This run uses the IHP SG13G2 PDK with a modified .lib file. The gates' delay, capacitance and power values were changed, so the results differ from those of the original IHP SG13G2. The other PDK files (.lef, .gds, wire RC) are unchanged.

`config.mk`:
```
export PLATFORM = ihp-sg13g2
export DESIGN_NAME = instruction_memory_sync
export DESIGN_NICKNAME = d
export VERILOG_FILES = /design/src/rtl/imem_pkg.sv /design/src/rtl/imem_array.sv /design/src/rtl/instruction_memory_sync.sv
export SDC_FILE = /design/constraint.sdc
export NUM_CORES = 2
export LEC_CHECK = 0
export BUFFER_PORTS_ARGS = -buffer_cell sg13g2_buf_4
export CAP_MARGIN = 25
export CORE_AREA = 35 35 639 642
export DETAILED_ROUTE_END_ITERATION = 10
export DIE_AREA = 0 0 674 677
export GPL_TIMING_DRIVEN = 0
export HOLD_SLACK_MARGIN = 0.15
export LIB_FILES = /design/modified/sg13g2_stdcell_typ_1p20V_25C.lib
export MAX_ROUTING_LAYER = Metal4
export PLACE_DENSITY = 0.66
export SETUP_SLACK_MARGIN = 0.2
export SKIP_CTS_REPAIR_TIMING = 1
export SLEW_MARGIN = 20
export SYNTH_ARGS = -nofsm -noshare
export SYNTH_HDL_FRONTEND = slang
export SYNTH_SLANG_ARGS = --single-unit
```
`constraint.sdc`:
```
create_clock -name clk -period 1.5 [get_ports clk]
set_clock_uncertainty 0.2 [all_clocks]
set_input_delay 0.3 -clock clk [delete_from_list [all_inputs] [get_ports clk]]
set_output_delay 0.3 -clock clk [all_outputs]
set_load 0.01 [all_outputs]
```
`src/rtl/imem_pkg.sv`:
```
// Shared types and helpers for the synchronous instruction memory.
// Holds the mode-FSM state encoding and the byte-PC to word-index helper.
package imem_pkg;

    localparam logic [31:0] NOP_DEFAULT = 32'h0000_0000;
    localparam int          PC_MAX_W    = 64;

    typedef enum logic [1:0] {
        RUN   = 2'd0,
        LOAD  = 2'd1,
        DRAIN = 2'd2
    } imem_state_t;

    // PCs are widened to PC_MAX_W first so one helper serves any ADDR_W up to 64.
    function automatic logic [PC_MAX_W-1:0] word_index(input logic [PC_MAX_W-1:0] pc);
        return {2'b00, pc[PC_MAX_W-1:2]};
    endfunction

endpackage

```
`src/rtl/imem_array.sv`:
```
// Single-write, single-synchronous-read instruction storage without reset.
// The read register only updates when re is high, so it holds across stalls.
module imem_array
    import imem_pkg::*;
#(
    parameter int DATA_W = 32,
    parameter int DEPTH  = 64,
    parameter int AW     = $clog2(DEPTH)
) (
    input  logic              clk,
    input  logic              we,
    input  logic [AW-1:0]     waddr,
    input  logic [DATA_W-1:0] wdata,
    input  logic              re,
    input  logic [AW-1:0]     raddr,
    output logic [DATA_W-1:0] rdata
);

    logic [DATA_W-1:0] mem [DEPTH];

    always_ff @(posedge clk) begin
        if (we) begin
            mem[waddr] <= wdata;
        end
    end

    always_ff @(posedge clk) begin
        if (re) begin
            rdata <= mem[raddr];
        end
    end

endmodule

```
`src/rtl/instruction_memory_sync.sv`:
```
// Fetch-stage instruction memory: registered read, stall/flush, fault flags,
// and an in-system program-load port gated by a RUN/LOAD/DRAIN mode machine.
module instruction_memory_sync
    import imem_pkg::*;
#(
    parameter int                DATA_W    = 32,
    parameter int                ADDR_W    = 32,
    parameter int                DEPTH     = 64,
    parameter logic [DATA_W-1:0] NOP_INSTR = DATA_W'(NOP_DEFAULT)
) (
    input  logic                     clk,
    input  logic                     reset,
    input  logic [ADDR_W-1:0]        pc_i,
    input  logic                     rd_en,
    input  logic                     stall,
    input  logic                     flush,
    input  logic                     ld_en,
    input  logic                     ld_we,
    input  logic [$clog2(DEPTH)-1:0] ld_addr,
    input  logic [DATA_W-1:0]        ld_data,
    output logic [DATA_W-1:0]        instr_o,
    output logic                     instr_valid,
    output logic                     fault_misaligned,
    output logic                     fault_range,
    output logic                     ld_busy,
    output logic [$clog2(DEPTH):0]   ld_count
);

    localparam int AW = $clog2(DEPTH);
    localparam int CW = AW + 1;

    imem_state_t         state;
    imem_state_t         state_next;
    logic [PC_MAX_W-1:0] pc_ext;
    logic [PC_MAX_W-1:0] word_idx;
    logic                misaligned;
    logic                out_of_range;
    logic                valid_next;
    logic                fm_next;
    logic                fr_next;
    logic                rd_fire;
    logic                mem_we;
    logic                mem_re;
    logic [DATA_W-1:0]   mem_rdata;

    assign pc_ext       = PC_MAX_W'(pc_i);
    assign word_idx     = word_index(pc_ext);
    assign misaligned   = (pc_i[1:0] != 2'b00);
    assign out_of_range = (word_idx >= PC_MAX_W'(DEPTH));

    // Mode transitions plus the RUN-state fetch priority: flush, stall, faults, read.
    always_comb begin
        state_next = state;
        valid_next = 1'b0;
        fm_next    = 1'b0;
        fr_next    = 1'b0;
        rd_fire    = 1'b0;
        case (state)
            RUN: begin
                if (ld_en) begin
                    state_next = LOAD;
                end else if (flush) begin
                    valid_next = 1'b0;
                end else if (stall) begin
                    valid_next = instr_valid;
                    fm_next    = fault_misaligned;
                    fr_next    = fault_range;
                end else if (rd_en) begin
                    if (misaligned) begin
                        fm_next = 1'b1;
                    end else if (out_of_range) begin
                        fr_next = 1'b1;
                    end else begin
                        rd_fire    = 1'b1;
                        valid_next = 1'b1;
                    end
                end
            end
            LOAD: begin
                if (!ld_en) begin
                    state_next = DRAIN;
                end
            end
            DRAIN: begin
                state_next = RUN;
            end
            default: begin
                state_next = RUN;
            end
        endcase
    end

    always_ff @(posedge clk) begin
        if (reset) begin
            state            <= RUN;
            instr_valid      <= 1'b0;
            fault_misaligned <= 1'b0;
            fault_range      <= 1'b0;
        end else begin
            state            <= state_next;
            instr_valid      <= valid_next;
            fault_misaligned <= fm_next;
            fault_range      <= fr_next;
        end
    end

    // Counts accepted load writes since entering LOAD; sticks at DEPTH.
    always_ff @(posedge clk) begin
        if (reset) begin
            ld_count <= '0;
        end else if (state == RUN && ld_en) begin
            ld_count <= '0;
        end else if (mem_we && ld_count != CW'(DEPTH)) begin
            ld_count <= ld_count + CW'(1);
        end
    end

    assign mem_we = (state == LOAD) && ld_en && ld_we && !reset;
    assign mem_re = rd_fire && !reset;

    imem_array #(
        .DATA_W (DATA_W),
        .DEPTH  (DEPTH),
        .AW     (AW)
    ) u_array (
        .clk   (clk),
        .we    (mem_we),
        .waddr (ld_addr),
        .wdata (ld_data),
        .re    (mem_re),
        .raddr (word_idx[AW-1:0]),
        .rdata (mem_rdata)
    );

    // The array's read register is only trusted while instr_valid is set.
    assign instr_o = instr_valid ? mem_rdata : NOP_INSTR;
    assign ld_busy = (state != RUN);

endmodule

```
`ihp-sg13g2_excerpts/config.mk`:
```
# Excerpt of ihp-sg13g2/config.mk
# A value set with ?= is a default, which the design's own settings replace.
export DONT_USE_CELLS += \
sg13g2_lgcp_1 \
sg13g2_sighold \
sg13g2_slgcp_1 \
sg13g2_dfrbp_2
export IO_PLACER_V ?= Metal2
export IO_PLACER_H ?= Metal3
export MIN_ROUTING_LAYER    ?= Metal2
export MAX_ROUTING_LAYER    ?= Metal5
```
`ihp-sg13g2_excerpts/tech.lef`:
```
# Excerpt of ihp-sg13g2/lef/sg13g2_tech.lef
LAYER Metal2
  TYPE ROUTING ;
  DIRECTION VERTICAL ;
  PITCH 0.48 ;
  WIDTH 0.20 ;
END Metal2
LAYER Metal3
  TYPE ROUTING ;
  DIRECTION HORIZONTAL ;
  PITCH 0.42 ;
  WIDTH 0.20 ;
END Metal3
LAYER Metal4
  TYPE ROUTING ;
  DIRECTION VERTICAL ;
  PITCH 0.48 ;
  WIDTH 0.20 ;
END Metal4
LAYER Metal5
  TYPE ROUTING ;
  DIRECTION HORIZONTAL ;
  PITCH 0.42 ;
  WIDTH 0.20 ;
END Metal5
# Excerpt of ihp-sg13g2/lef/sg13g2_stdcell.lef
SITE CoreSite
  CLASS CORE ;
  SIZE 0.48 BY 3.78 ;
END CoreSite
```
`ihp-sg13g2_excerpts/setRC.tcl`:
```
# Excerpt of ihp-sg13g2/setRC.tcl
# Resistance in kohm and capacitance in pF, per um of wire. Final timing uses extracted values instead.
set_layer_rc -layer Metal2 -resistance 2.53519E-03 -capacitance 1.69121E-04
set_layer_rc -layer Metal3 -resistance 1.54329E-03 -capacitance 1.82832E-04
set_layer_rc -layer Metal4 -resistance 6.31424E-04 -capacitance 1.66454E-04
set_layer_rc -layer Metal5 -resistance 6.84051E-04 -capacitance 8.57431E-05
set_wire_rc -signal -resistance 2.07259E-03 -capacitance 1.73072E-04
set_wire_rc -clock -resistance 2.48603E-03 -capacitance 1.44812E-04
```
`ihp-sg13g2_excerpts/modified/cells.lib`:
```
/* modified .lib: these are not the original PDK's values */
/* An excerpt, not the whole library; the values are the modified ones that the flow read. It holds,
   for a selection of cell families, the type with the most instances after synthesis. It also
   covers part of the worst setup path after synthesis. Some of that path's arcs have their delay
   table, with only the index points near the path's slews and loads. Of an arc's conditions, only
   those that set its delay on the path are kept. The other tables are samples, cut to their first
   index points. Other cells, attributes and tables are omitted. */
/* /design/modified/sg13g2_stdcell_typ_1p20V_25C.lib (modified) */
library (sg13g2_stdcell_typ_1p20V_25C) {
  delay_model : table_lookup;
  capacitive_load_unit (1,pf);
  leakage_power_unit : "1pW";
  time_unit : "1ns";
  voltage_unit : "1V";
  nom_voltage : 1.2;
  power_lut_template (POWER_7x7ds1) {
    variable_1 : input_transition_time;
    variable_2 : total_output_net_capacitance;
  }
  lu_table_template (TIMING_DELAY_7x7ds1) {
    variable_1 : input_net_transition;
    variable_2 : total_output_net_capacitance;
  }
  power_lut_template (passive_POWER_7x1ds1) {
    variable_1 : input_transition_time;
  }
  cell (sg13g2_a22oi_1) {
    area : 10.8486;
    cell_leakage_power : 162.472;
    pin (Y) {
      direction : "output";
      function : "!((A1*A2)+(B1*B2))";
      max_capacitance : 0.3;
      timing () {
        related_pin : "B2";
        timing_sense : negative_unate;
        timing_type : combinational;
        when : "(A1 * !A2)";
        cell_rise (TIMING_DELAY_7x7ds1) {
          index_1 ("0.0186, 0.0966");
          index_2 ("0.001, 0.0234, 0.039");
          values ( \
            "0.0332362, 0.123279, 0.18451", \
            "0.0521684, 0.147324, 0.208793" \
          );
        }
      }
    }
    pin (A1) {
      direction : "input";
      capacitance : 0.00294843;
      rise_capacitance : 0.00292654;
      fall_capacitance : 0.00297032;
    }
    pin (A2) {
      direction : "input";
      capacitance : 0.00294091;
      rise_capacitance : 0.00298971;
      fall_capacitance : 0.00289211;
    }
    pin (B1) {
      direction : "input";
      capacitance : 0.00288598;
      rise_capacitance : 0.0030163;
      fall_capacitance : 0.00275567;
    }
    pin (B2) {
      direction : "input";
      capacitance : 0.00286462;
      rise_capacitance : 0.00292485;
      fall_capacitance : 0.0028044;
    }
  }
  cell (sg13g2_and2_1) {
    area : 9.072;
    cell_leakage_power : 247.698;
    pin (X) {
      direction : "output";
      function : "(A*B)";
      max_capacitance : 0.3;
      timing () {
        related_pin : "A";
        timing_sense : positive_unate;
        timing_type : combinational;
        cell_rise (TIMING_DELAY_7x7ds1) {
          index_1 ("0.0186, 0.0966, 0.174");
          index_2 ("0.001, 0.0234");
          values ( \
            "0.051712, 0.105364", \
            "0.07682, 0.131231", \
            "0.0932966, 0.148352" \
          );
        }
      }
    }
    pin (A) {
      direction : "input";
      capacitance : 0.00193235;
      rise_capacitance : 0.00193372;
      fall_capacitance : 0.00193096;
    }
    pin (B) {
      direction : "input";
      capacitance : 0.00192745;
      rise_capacitance : 0.00196802;
      fall_capacitance : 0.00188688;
    }
  }
  cell (sg13g2_buf_1) {
    area : 7.2576;
    cell_leakage_power : 98.1821;
    pin (X) {
      direction : "output";
      function : "A";
      max_capacitance : 0.3;
      internal_power () {
        related_pin : "A";
        rise_power (POWER_7x7ds1) {
          index_1 ("0.0186, 0.0966, 0.174");
          index_2 ("0.001, 0.0234, 0.039");
          values ( \
            "0.00714302, 0.00765552, 0.00764236", \
            "0.00680381, 0.00722389, 0.00731989", \
            "0.0068513, 0.00715946, 0.00717024" \
          );
        }
      }
    }
    pin (A) {
      direction : "input";
      capacitance : 0.00156174;
      rise_capacitance : 0.00158198;
      fall_capacitance : 0.00154149;
    }
  }
  cell (sg13g2_buf_2) {
    area : 9.072;
    pin (X) {
      direction : "output";
      function : "A";
      max_capacitance : 0.6;
      timing () {
        related_pin : "A";
        timing_sense : positive_unate;
        timing_type : combinational;
        cell_rise (TIMING_DELAY_7x7ds1) {
          index_1 ("0.0186, 0.0966, 0.174");
          index_2 ("0.0468, 0.078");
          values ( \
            "0.116106, 0.15637", \
            "0.151545, 0.191765", \
            "0.175195, 0.215476" \
          );
        }
      }
    }
    pin (A) {
      direction : "input";
      capacitance : 0.00180729;
      rise_capacitance : 0.00183747;
      fall_capacitance : 0.00177711;
    }
  }
  cell (sg13g2_dfrbpq_1) {
    area : 48.9888;
    cell_leakage_power : 898.508;
    pin (Q) {
      direction : "output";
      function : "IQ";
      max_capacitance : 0.3;
      timing () {
        related_pin : "CLK";
        timing_sense : non_unate;
        timing_type : rising_edge;
        cell_rise (TIMING_DELAY_7x7ds1) {
          index_1 ("0.0186, 0.0966, 0.174");
          index_2 ("0.001, 0.0234, 0.039");
          values ( \
            "0.184448, 0.261436, 0.312549", \
            "0.228782, 0.306448, 0.357698", \
            "0.259071, 0.336595, 0.387832" \
          );
        }
      }
    }
    pin (CLK) {
      direction : "input";
      capacitance : 0.00249271;
      rise_capacitance : 0.00267242;
      fall_capacitance : 0.00228306;
      internal_power () {
        rise_power (passive_POWER_7x1ds1) {
          index_1 ("0.0186, 0.0966, 0.174");
          values ( \
            "0.0149132, 0.0143917, 0.0144273" \
          );
        }
      }
    }
    pin (D) {
      direction : "input";
      capacitance : 0.00127766;
      rise_capacitance : 0.00126858;
      fall_capacitance : 0.00128675;
    }
    pin (RESET_B) {
      direction : "input";
      capacitance : 0.00457799;
      rise_capacitance : 0.00458693;
      fall_capacitance : 0.00457054;
    }
    ff (IQ,IQN) {
      clear : "RESET_B'";
      clocked_on : "CLK";
      next_state : "D";
    }
  }
  cell (sg13g2_inv_1) {
    area : 5.4432;
    cell_leakage_power : 60.4831;
    pin (Y) {
      direction : "output";
      function : "!(A)";
      max_capacitance : 0.3;
      timing () {
        related_pin : "A";
        timing_sense : negative_unate;
        timing_type : combinational;
        cell_rise (TIMING_DELAY_7x7ds1) {
          index_1 ("0.0186, 0.0966");
          index_2 ("0.001, 0.0234");
          values ( \
            "0.0162461, 0.0670686", \
            "0.0314684, 0.100629" \
          );
        }
      }
    }
    pin (A) {
      direction : "input";
      capacitance : 0.00272408;
      rise_capacitance : 0.00277324;
      fall_capacitance : 0.00267492;
    }
  }
  cell (sg13g2_mux2_1) {
    area : 18.144;
    cell_leakage_power : 339.948;
    pin (X) {
      direction : "output";
      function : "(!S*A0)+(S*A1)";
      max_capacitance : 0.3;
      internal_power () {
        related_pin : "S";
        rise_power (POWER_7x7ds1) {
          index_1 ("0.0186, 0.0966");
          index_2 ("0.001, 0.0234");
          values ( \
            "0.00762449, 0.00794419", \
            "0.00754776, 0.00785125" \
          );
        }
      }
    }
    pin (A0) {
      direction : "input";
      capacitance : 0.00247469;
      rise_capacitance : 0.00251248;
      fall_capacitance : 0.00243689;
    }
    pin (A1) {
      direction : "input";
      capacitance : 0.0025673;
      rise_capacitance : 0.00260494;
      fall_capacitance : 0.00252966;
    }
    pin (S) {
      direction : "input";
      capacitance : 0.00449478;
      rise_capacitance : 0.00453597;
      fall_capacitance : 0.00445359;
    }
  }
  cell (sg13g2_mux4_1) {
    area : 38.1024;
    pin (X) {
      direction : "output";
      function : "(A0*(!S0*!S1))+(A1*(S0*!S1))+(A2*(!S0*S1))+(A3*(S0*S1))";
      max_capacitance : 0.3;
      timing () {
        related_pin : "S0";
        timing_sense : negative_unate;
        timing_type : combinational;
        when : "(A2 * !A3 * S1)";
        cell_fall (TIMING_DELAY_7x7ds1) {
          index_1 ("0.0966, 0.174");
          index_2 ("0.001, 0.0234");
          values ( \
            "0.152378, 0.2049", \
            "0.168795, 0.22126" \
          );
        }
      }
    }
    pin (A0) {
      direction : "input";
      capacitance : 0.00247634;
      rise_capacitance : 0.00251503;
      fall_capacitance : 0.00243764;
    }
    pin (A1) {
      direction : "input";
      capacitance : 0.00245617;
      rise_capacitance : 0.00249249;
      fall_capacitance : 0.00241986;
    }
    pin (A2) {
      direction : "input";
      capacitance : 0.00247513;
      rise_capacitance : 0.00251229;
      fall_capacitance : 0.00243798;
    }
    pin (A3) {
      direction : "input";
      capacitance : 0.0025301;
      rise_capacitance : 0.00256622;
      fall_capacitance : 0.00249398;
    }
    pin (S0) {
      direction : "input";
      capacitance : 0.00734141;
      rise_capacitance : 0.00874929;
      fall_capacitance : 0.00593354;
    }
    pin (S1) {
      direction : "input";
      capacitance : 0.00446606;
      rise_capacitance : 0.00451524;
      fall_capacitance : 0.00441689;
    }
  }
  cell (sg13g2_nand2_1) {
    area : 7.2576;
    cell_leakage_power : 132.43;
    pin (Y) {
      direction : "output";
      function : "!(A*B)";
      max_capacitance : 0.3;
    }
    pin (A) {
      direction : "input";
      capacitance : 0.00227988;
      rise_capacitance : 0.00231284;
      fall_capacitance : 0.00224693;
    }
    pin (B) {
      direction : "input";
      capacitance : 0.00235271;
      rise_capacitance : 0.00244586;
      fall_capacitance : 0.00225956;
    }
  }
  cell (sg13g2_nand3_1) {
    area : 9.072;
    pin (Y) {
      direction : "output";
      function : "!(A*B*C)";
      max_capacitance : 0.3;
      timing () {
        related_pin : "A";
        timing_sense : negative_unate;
        timing_type : combinational;
        cell_fall (TIMING_DELAY_7x7ds1) {
          index_1 ("0.0186, 0.0966");
          index_2 ("0.001, 0.0234");
          values ( \
            "0.0342651, 0.14059", \
            "0.0541481, 0.169323" \
          );
        }
      }
    }
    pin (A) {
      direction : "input";
      capacitance : 0.00227502;
      rise_capacitance : 0.00230343;
      fall_capacitance : 0.0022466;
    }
    pin (B) {
      direction : "input";
      capacitance : 0.0023775;
      rise_capacitance : 0.00246078;
      fall_capacitance : 0.00229422;
    }
    pin (C) {
      direction : "input";
      capacitance : 0.00235354;
      rise_capacitance : 0.0024492;
      fall_capacitance : 0.00225789;
    }
  }
  cell (sg13g2_nor2_1) {
    area : 7.2576;
    cell_leakage_power : 121.068;
    pin (Y) {
      direction : "output";
      function : "!(A+B)";
      max_capacitance : 0.3;
      timing () {
        related_pin : "A";
        timing_sense : negative_unate;
        timing_type : combinational;
        cell_rise (TIMING_DELAY_7x7ds1) {
          index_1 ("0.0186, 0.0966, 0.174");
          index_2 ("0.001, 0.0234, 0.039");
          values ( \
            "0.030622, 0.126229, 0.191768", \
            "0.0478957, 0.148949, 0.214708", \
            "0.0572816, 0.168773, 0.235371" \
          );
        }
      }
    }
    pin (A) {
      direction : "input";
      capacitance : 0.00200685;
      rise_capacitance : 0.00198804;
      fall_capacitance : 0.00202566;
    }
    pin (B) {
      direction : "input";
      capacitance : 0.00192658;
      rise_capacitance : 0.00197523;
      fall_capacitance : 0.00187792;
    }
  }
  cell (sg13g2_o21ai_1) {
    area : 9.072;
    cell_leakage_power : 173.497;
    pin (Y) {
      direction : "output";
      function : "!((A1+A2)*B1)";
      max_capacitance : 0.3;
      timing () {
        related_pin : "A1";
        timing_sense : negative_unate;
        timing_type : combinational;
        cell_rise (TIMING_DELAY_7x7ds1) {
          index_1 ("0.0186, 0.0966, 0.174");
          index_2 ("0.001, 0.0234, 0.039");
          values ( \
            "0.0441154, 0.147594, 0.218449", \
            "0.0629299, 0.168981, 0.240024", \
            "0.0751634, 0.187285, 0.258587" \
          );
        }
      }
    }
    pin (A1) {
      direction : "input";
      capacitance : 0.00249495;
      rise_capacitance : 0.00256349;
      fall_capacitance : 0.0024264;
    }
    pin (A2) {
      direction : "input";
      capacitance : 0.00247204;
      rise_capacitance : 0.00261038;
      fall_capacitance : 0.00233371;
    }
    pin (B1) {
      direction : "input";
      capacitance : 0.00237513;
      rise_capacitance : 0.00244172;
      fall_capacitance : 0.00230853;
    }
  }
  cell (sg13g2_or2_1) {
    area : 9.072;
    cell_leakage_power : 174.64;
    pin (X) {
      direction : "output";
      function : "(A+B)";
      max_capacitance : 0.3;
      timing () {
        related_pin : "A";
        timing_sense : positive_unate;
        timing_type : combinational;
        cell_rise (TIMING_DELAY_7x7ds1) {
          index_1 ("0.0186, 0.0966");
          index_2 ("0.001, 0.0234, 0.039");
          values ( \
            "0.0445297, 0.0966494, 0.130961", \
            "0.073889, 0.126422, 0.160776" \
          );
        }
      }
    }
    pin (A) {
      direction : "input";
      capacitance : 0.00209844;
      rise_capacitance : 0.00209041;
      fall_capacitance : 0.00210646;
    }
    pin (B) {
      direction : "input";
      capacitance : 0.00195255;
      rise_capacitance : 0.00199662;
      fall_capacitance : 0.00190848;
    }
  }
  cell (sg13g2_tiehi) {
    area : 7.2576;
    cell_leakage_power : 61.5501;
    pin (L_HI) {
      direction : "output";
      function : "1";
    }
  }
  cell (sg13g2_xor2_1) {
    area : 14.5152;
    cell_leakage_power : 242.11;
    pin (X) {
      direction : "output";
      function : "(A^B)";
      max_capacitance : 0.3;
      timing () {
        related_pin : "A";
        timing_sense : non_unate;
        timing_type : combinational;
        cell_rise (TIMING_DELAY_7x7ds1) {
          index_1 ("0.0186, 0.0966");
          index_2 ("0.001, 0.0234, 0.039");
          values ( \
            "0.060488, 0.196387, 0.289464", \
            "0.0899598, 0.23048, 0.32386" \
          );
        }
      }
    }
    pin (A) {
      direction : "input";
      capacitance : 0.0052282;
      rise_capacitance : 0.00529042;
      fall_capacitance : 0.00516596;
    }
    pin (B) {
      direction : "input";
      capacitance : 0.00467341;
      rise_capacitance : 0.00474726;
      fall_capacitance : 0.00459955;
    }
  }
}
```
(results with the modified .lib)
# Yosys cells after proc, flatten, opt, wreduce, memory -nomap -nowiden

Memories as Yosys holds them, arrays and structs flattened. A register that Yosys moved wholly into a read port is not among the register bits.
Index checks and enable logic that the tools add are counted.

Add/sub/neg operators: 1
Multipliers: 0
Div/mod/pow operators: 0
Order comparisons: 1
Eq/ne operators: 4
Shift-type cells: 0
Multiplexer cells: 18
Bitwise gates (word level): 1
Reductions and logical operators: 13

Operator list:

| operator                                                                              | count |
|---|---|
| 32-bit two-way mux                                                                    | 1 |
| 30-bit by 7-bit greater-or-equal comparator with 1-bit output (second input constant) | 1 |
| 1-bit two-way mux                                                                     | 14 |
| 7-bit by 1-bit adder with 7-bit output (second input constant)                        | 1 |
| 7-bit inequality test (second input constant)                                         | 1 |
| 1-bit logical AND                                                                     | 6 |
| 2-bit two-way mux                                                                     | 2 |
| 2-bit inequality test (second input constant)                                         | 2 |
| 2-bit case mux with 2 select lines                                                    | 1 |
| 2-bit nonzero test                                                                    | 2 |
| 4-bit OR reduction                                                                    | 1 |
| 2-bit by 1-bit == test with 1-bit output (second input constant)                      | 1 |
| 2-bit zero test                                                                       | 1 |
| 2-bit AND reduction                                                                   | 1 |
| 2-bit OR reduction                                                                    | 1 |
| 1-bit zero test                                                                       | 1 |
| 1-bit inverter                                                                        | 1 |

Flip-flop bits (word level): 12
Latch bits: 0
Memory bits (writable): 2,048
Memory bits (read-only): 0
Input port bits: 77
Output and inout bits: 43
Logic and storage cells: 44
Memories kept: 1

Memories:

| memory      | words | bits a word | rd ports | clocked after memory_dff | wr ports | RTL line         | RTL |
|---|---|---|---|---|---|---|---|
| u_array.mem | 64    | 32          | 1        | 1                        | 1        | imem_array.sv:19 | `logic [DATA_W-1:0] mem [DEPTH];` |

# Depth between registers and ports, before layout

Depth in word-level cells: 9
Mapped depth: 11

# Hierarchy

Synthesis repeated with hierarchy kept, for this count alone.

Cell total of the unflattened synthesis: 6,207
Area, all modules: 182,151.0 sq um

By module, submodules not included:

| module                  | instances | cells each | area each (sq um) |
|---|---|---|---|
| imem_array              | 1         | 6,094      | 180,617.8 |
| instruction_memory_sync | 1         | 113        | 1,533.2 |

# Least setup slack after synthesis

Ideal clock, no wire load.

Kind: input -> register
Start point: in pc_i[4]
End point: reg u_array.rdata[25], read port of u_array.mem
Library setup time: 144 ps
Arrival: 1,074 ps
Required time: 1,156 ps
Slack: 82 ps
Stages: 8
Buffers on the path: 4
Path through: buf_4 > buf_8 > buf_4 > buf_2 > mux4_1 > mux4_1 > a22oi_1 > nand3_1

Longest elaborated chain between the ends: 9

Ends and longest elaborated chain:

| what                                                          | RTL line                       | RTL |
|---|---|---|
| from (decl)                                                   | instruction_memory_sync.sv:13  | `input logic [ADDR_W-1:0] pc_i,` |
| 30-bit by 7-bit greater-or-equal comparator with 1-bit output | instruction_memory_sync.sv:49  | `assign out_of_range = (word_idx >= PC_MAX_W'(DEPTH));` |
| 1-bit two-way mux                                             | instruction_memory_sync.sv:71  | `end else if (out_of_range) begin` |
| 1-bit two-way mux                                             | instruction_memory_sync.sv:69  | `if (misaligned) begin` |
| 1-bit two-way mux                                             | instruction_memory_sync.sv:68  | `end else if (rd_en) begin` |
| 1-bit two-way mux                                             | instruction_memory_sync.sv:64  | `end else if (stall) begin` |
| 1-bit two-way mux                                             | instruction_memory_sync.sv:62  | `end else if (flush) begin` |
| 1-bit two-way mux                                             | instruction_memory_sync.sv:60  | `if (ld_en) begin` |
| 1-bit two-way mux                                             | instruction_memory_sync.sv:58  | `case (state)` |
| 1-bit logical AND                                             | instruction_memory_sync.sv:119 | `assign mem_re = rd_fire && !reset;` |
| to (decl)                                                     | imem_array.sv:16               | `output logic [DATA_W-1:0] rdata` |

Several ways; a longest one is shown, not always the timed one.
A chain may end at the register's enable or synchronous reset.

# Worst setup path after layout

Start point: in ld_en
End point: mem u_array.mem[38][19]

Longest elaborated chain between the ends: 5

Ends and longest elaborated chain:

| what                                    | RTL line                       | RTL |
|---|---|---|
| from (decl)                             | instruction_memory_sync.sv:17  | `input logic ld_en,` |
| 1-bit logical AND (3 in series)         | instruction_memory_sync.sv:118 | `assign mem_we = (state == LOAD) && ld_en && ld_we && !reset;` |
| 1-bit two-way mux                       | imem_array.sv:22               | `if (we) begin` |
| 1-bit two-way mux (implied by the code) | imem_array.sv:23               | `mem[waddr] <= wdata;` |
| to (decl)                               | imem_array.sv:19               |  |

Every way passes these cells.

# Cells and area after synthesis, for the excerpt's cell types

Instances and area:

| cell type                     | count | total area (sq um) |
|---|---|---|
| mux2_1                        | 2,192 | 39,771.6 |
| dfrbpq_1                      | 2,092 | 102,484.6 |
| mux4_1                        | 497   | 18,936.9 |
| buf_1                         | 289   | 2,097.4 |
| nor2_1                        | 133   | 965.3 |
| buf_2                         | 112   | 1,016.1 |
| nand2_1                       | 92    | 667.7 |
| o21ai_1                       | 77    | 698.5 |
| a22oi_1                       | 70    | 759.4 |
| nand3_1                       | 60    | 544.3 |
| and2_1                        | 50    | 453.6 |
| inv_1                         | 15    | 81.6 |
| or2_1                         | 14    | 127.0 |
| xor2_1                        | 5     | 72.6 |
| tiehi                         | 1     | 7.3 |
| types not in the excerpt (23) | 726   | 12,579.2 |
| total                         | 6,425 | 181,263.2 |

# Worst setup path after synthesis, arc by arc

Ideal clock, no wire load.

Kind: input -> register
Arrival at the input port: 0.3000 ns

Arc by arc:

| cell type | timing arc | transitions  | input slew (ns) | fanout | load (pF) | arc delay (ns) | output arrival (ns) |
|---|---|---|---|---|---|---|---|
| buf_4     | A to X     | rise to rise | 0.0000          | 4      | 0.0240    | 0.0733         | 0.3733 |
| buf_8     | A to X     | rise to rise | 0.0371          | 8      | 0.0173    | 0.0655         | 0.4388 |
| buf_4     | A to X     | rise to rise | 0.0212          | 8      | 0.0528    | 0.1054         | 0.5442 |
| buf_2     | A to X     | rise to rise | 0.0628          | 8      | 0.0700    | 0.1661         | 0.7104 |
| mux4_1    | S0 to X    | rise to fall | 0.1390          | 1      | 0.0025    | 0.1649         | 0.8752 |
| mux4_1    | A3 to X    | fall to fall | 0.0247          | 1      | 0.0028    | 0.1174         | 0.9926 |
| a22oi_1   | B2 to Y    | fall to rise | 0.0252          | 1      | 0.0023    | 0.0401         | 1.0327 |
| nand3_1   | A to Y     | rise to fall | 0.0420          | 1      | 0.0013    | 0.0416         | 1.0743 |

Arrival: 1.0743 ns
Required time: 1.1562 ns
Slack: 0.0818 ns

(results with the modified .lib)
==> results.json <==
{
  "status": "finished, violations left",
  "violations": "hold timing, fanout limit, setup timing",
  "synth_area_leader_cell": "dfrbpq_1",
  "wl_per_cell_um": 60.3,
  "place_area_sq_mm": 0.204,
  "cts_max_path_buffers": 4,
  "synth.avg_cell_area_sq_um": 28.2,
  "metal4_usage_pct": 2.12,
  "hold_viol": 1,
  "synth_area_leaders": "dfrbpq_1 57%, mux2_1 22%, mux4_1 10%, buf_8 2.7%, buf_4 1.4%",
  "cp_max_fo": 8,
  "drive_above_1_share_pct": 11.9,
  "vias_per_cell": 6.86,
  "synth_top_area_share_pct": 56.5,
  "max-slew-margin-rel_pct": 72.7,
  "ir_drop_mv": 34.2,
  "start_util_pct": 49.9,
  "fin_crit_ns": 2.02,
  "ys_seq_area_share_pct": 56.5,
  "cap_violations": 0,
  "grt_pass1_vias": 66700,
  "grt_overflow": 0,
  "grt_pass1_wl_um": 825000,
  "dpl.hpwl_um": 517000,
  "placementRows": 159,
  "die_x_um": 674,
  "rsz0062_at_grt": "yes",
  "syn_inst": 6425,
  "drtIter0Drc": 8581,
  "cts_root_buf": "buf_16",
  "final_core_util_pct": 71.2,
  "ys_warn_count": 1,
  "die_h_um": 677,
  "clkSinkCount": 2092,
  "grt_usage_pct": 24.5,
  "fmax_ghz": 0.495,
  "arrival_ns": 2.07,
  "crit_required_ns": 1.55,
  "vias": 78800,
  "synth_cell_type_count": 38,
  "core_sq_mm": 0.363,
  "power_density_mw_per_mm2": 667,
  "path_clk_slew_ns": 0.02,
  "synth_area_sq_mm": 0.181,
  "drc": 0,
  "setup_viol": 1928,
  "cts_tree": "done",
  "fin_area_sq_mm": 0.258,
  "holdWs_ns": -0.0153,
  "ant_nets": 0,
  "ys_seq_elements": 2092,
  "grt_util_metal2_pct": 37.3,
  "drt_wl_total_um": 692000,
  "cts-htree-levels": 6,
  "drv_fanout": 3,
  "crit_type": "in -> reg",
  "gp_congestion": 0.685,
  "numCtsBuffers": 343,
  "clk_latency_ns": 0.40,
  "area_delta_synth_final_pct": 42.5,
  "antenna_found_initial": 21,
  "nets": 11500,
  "cp-end-kind": "flop",
  "power.leakage_nw": 10400,
  "grt_max_degree": 17,
  "finalCritPeriodShare_pct": 135,
  "worst_slack_ns": -0.519,
  "tightest_slew_ns": 0.684,
  "die-area_sq_mm": 0.456,
  "io_buffers": 72,
  "synth_top_flop_cell": "dfrbpq_1",
  "hold_class": "in -> reg",
  "ios": 120,
  "num_tap_cells": 0,
  "busiest_layer": "Metal2",
  "drt-pass1-iter-count": 5,
  "use_metal3_pct": 32.3,
  "drv_slew": 0,
  "crit_path_start_kind": "input pin"
}
==> stage by stage <==
stage	TNS, ns	power [mW]	setup WS, ns	instances
floorplan	0	108	0.137	8516
global placement	-600.76	111	-0.989	8588
detailed placement	-1163.28	111	-2.62	9110
CTS	-925.61	170	-2.10	9472
global route	-597.38	174	-0.474	11500
finish	-631.71	172	-0.519	11500
==> final timing paths <==
path	startpoint	to	slack (ns)	cells after the start
worst min-delay path	reset	instr_valid	-0.02	4
worst min register to register	fault_range	fault_range	0.10	2
worst max register to register	state[0]	u_array.mem[38][19]	-0.47	10
worst max-delay path	ld_en	u_array.mem[38][19]	-0.52	11
==> registers in the layout (all words and copies together), names as in the netlist <==
signal and flops:
fault_range 1, u_array.mem 2048, ld_count 7, state 2, instr_valid 1, fault_misaligned 1
u_array.rdata 32
==> final cells by class <==
| class | instances | area (sq um) |
|---|---|---|
| Fill cell | 14100 | 105000 |
| Sequential cell | 2092 | 102000 |
| Multi-Input combinational cell | 3496 | 66600 |
| Timing Repair Buffer | 2596 | 41500 |
| Clock buffer | 361 | 16400 |
| Buffer | 819 | 16000 |
| Tie cell | 2092 | 15200 |
| Inverter | 17 | 99.8 |
| Antenna cell | 11 | 59.9 |
| Clock inverter | 1 | 10.9 |
==> cells in the final DEF (no fill, tap or decap), types with 141 or more instances in the layout <==
master	netlist	routed
tiehi	1	2092
dfrbpq_1	2092	2091
buf_8	204	330
buf_2	112	141
mux2_1	2192	2192
buf_4	170	199
mux4_1	497	497
dlygate4sd3_1	0	1913
buf_16	44	577
buf_1	289	616
==> metal layers <==
metal   up-vias  wire (um)
Metal1    33800          -
Metal2    40200     294000
Metal3     4753     338000
Metal4        0      60900
Metal5        -          0
==> cell families (layout without fill, tap and decap cells) <==
family,count (synthesis),count (layout),share of synthesized area [%]
XOR/XNOR,6,6,0.0480
other,1,2103,0.00400
flip-flops,2092,2092,56.5
AND/OR/NAND/NOR,574,574,2.80
multiplexers,2695,2695,32.5
buffers and inverters,836,3794,6.89
AO/OA/AOI/OAI,221,221,1.26
==> critical path, stage by stage <==
cell	delay, ns
buf_16	0.04
dlygate4sd3_1	0.36
and4_1	0.14
buf_8	0.08
nand3_1	0.44
buf_8	0.20
nor2_2	0.04
buf_8	0.08
buf_8	0.08
buf_4	0.15
mux2_1	0.12
==> cell usage after synthesis (15+ instances only) <==
cell	number
mux2_1	2192
a22oi_1	70
buf_4	170
nor4_1	35
buf_1	289
nor2b_1	17
nor2_2	20
buf_8	204
nand4_1	18
dfrbpq_1	2092
a221oi_1	26
nand2b_1	60
buf_16	44
nand2_1	92
nor3_1	47
nand3_1	60
inv_1	15
a21oi_1	42
o21ai_1	77
and2_1	50
mux4_1	497
nor2_1	133
buf_2	112
==> where the power goes <==
group          internal [mW]  switching (mW)
Combinational           3.75            4.76
Clock                   43.8            16.4
Sequential               103           0.218
Power figures use the tool's default switching activity.
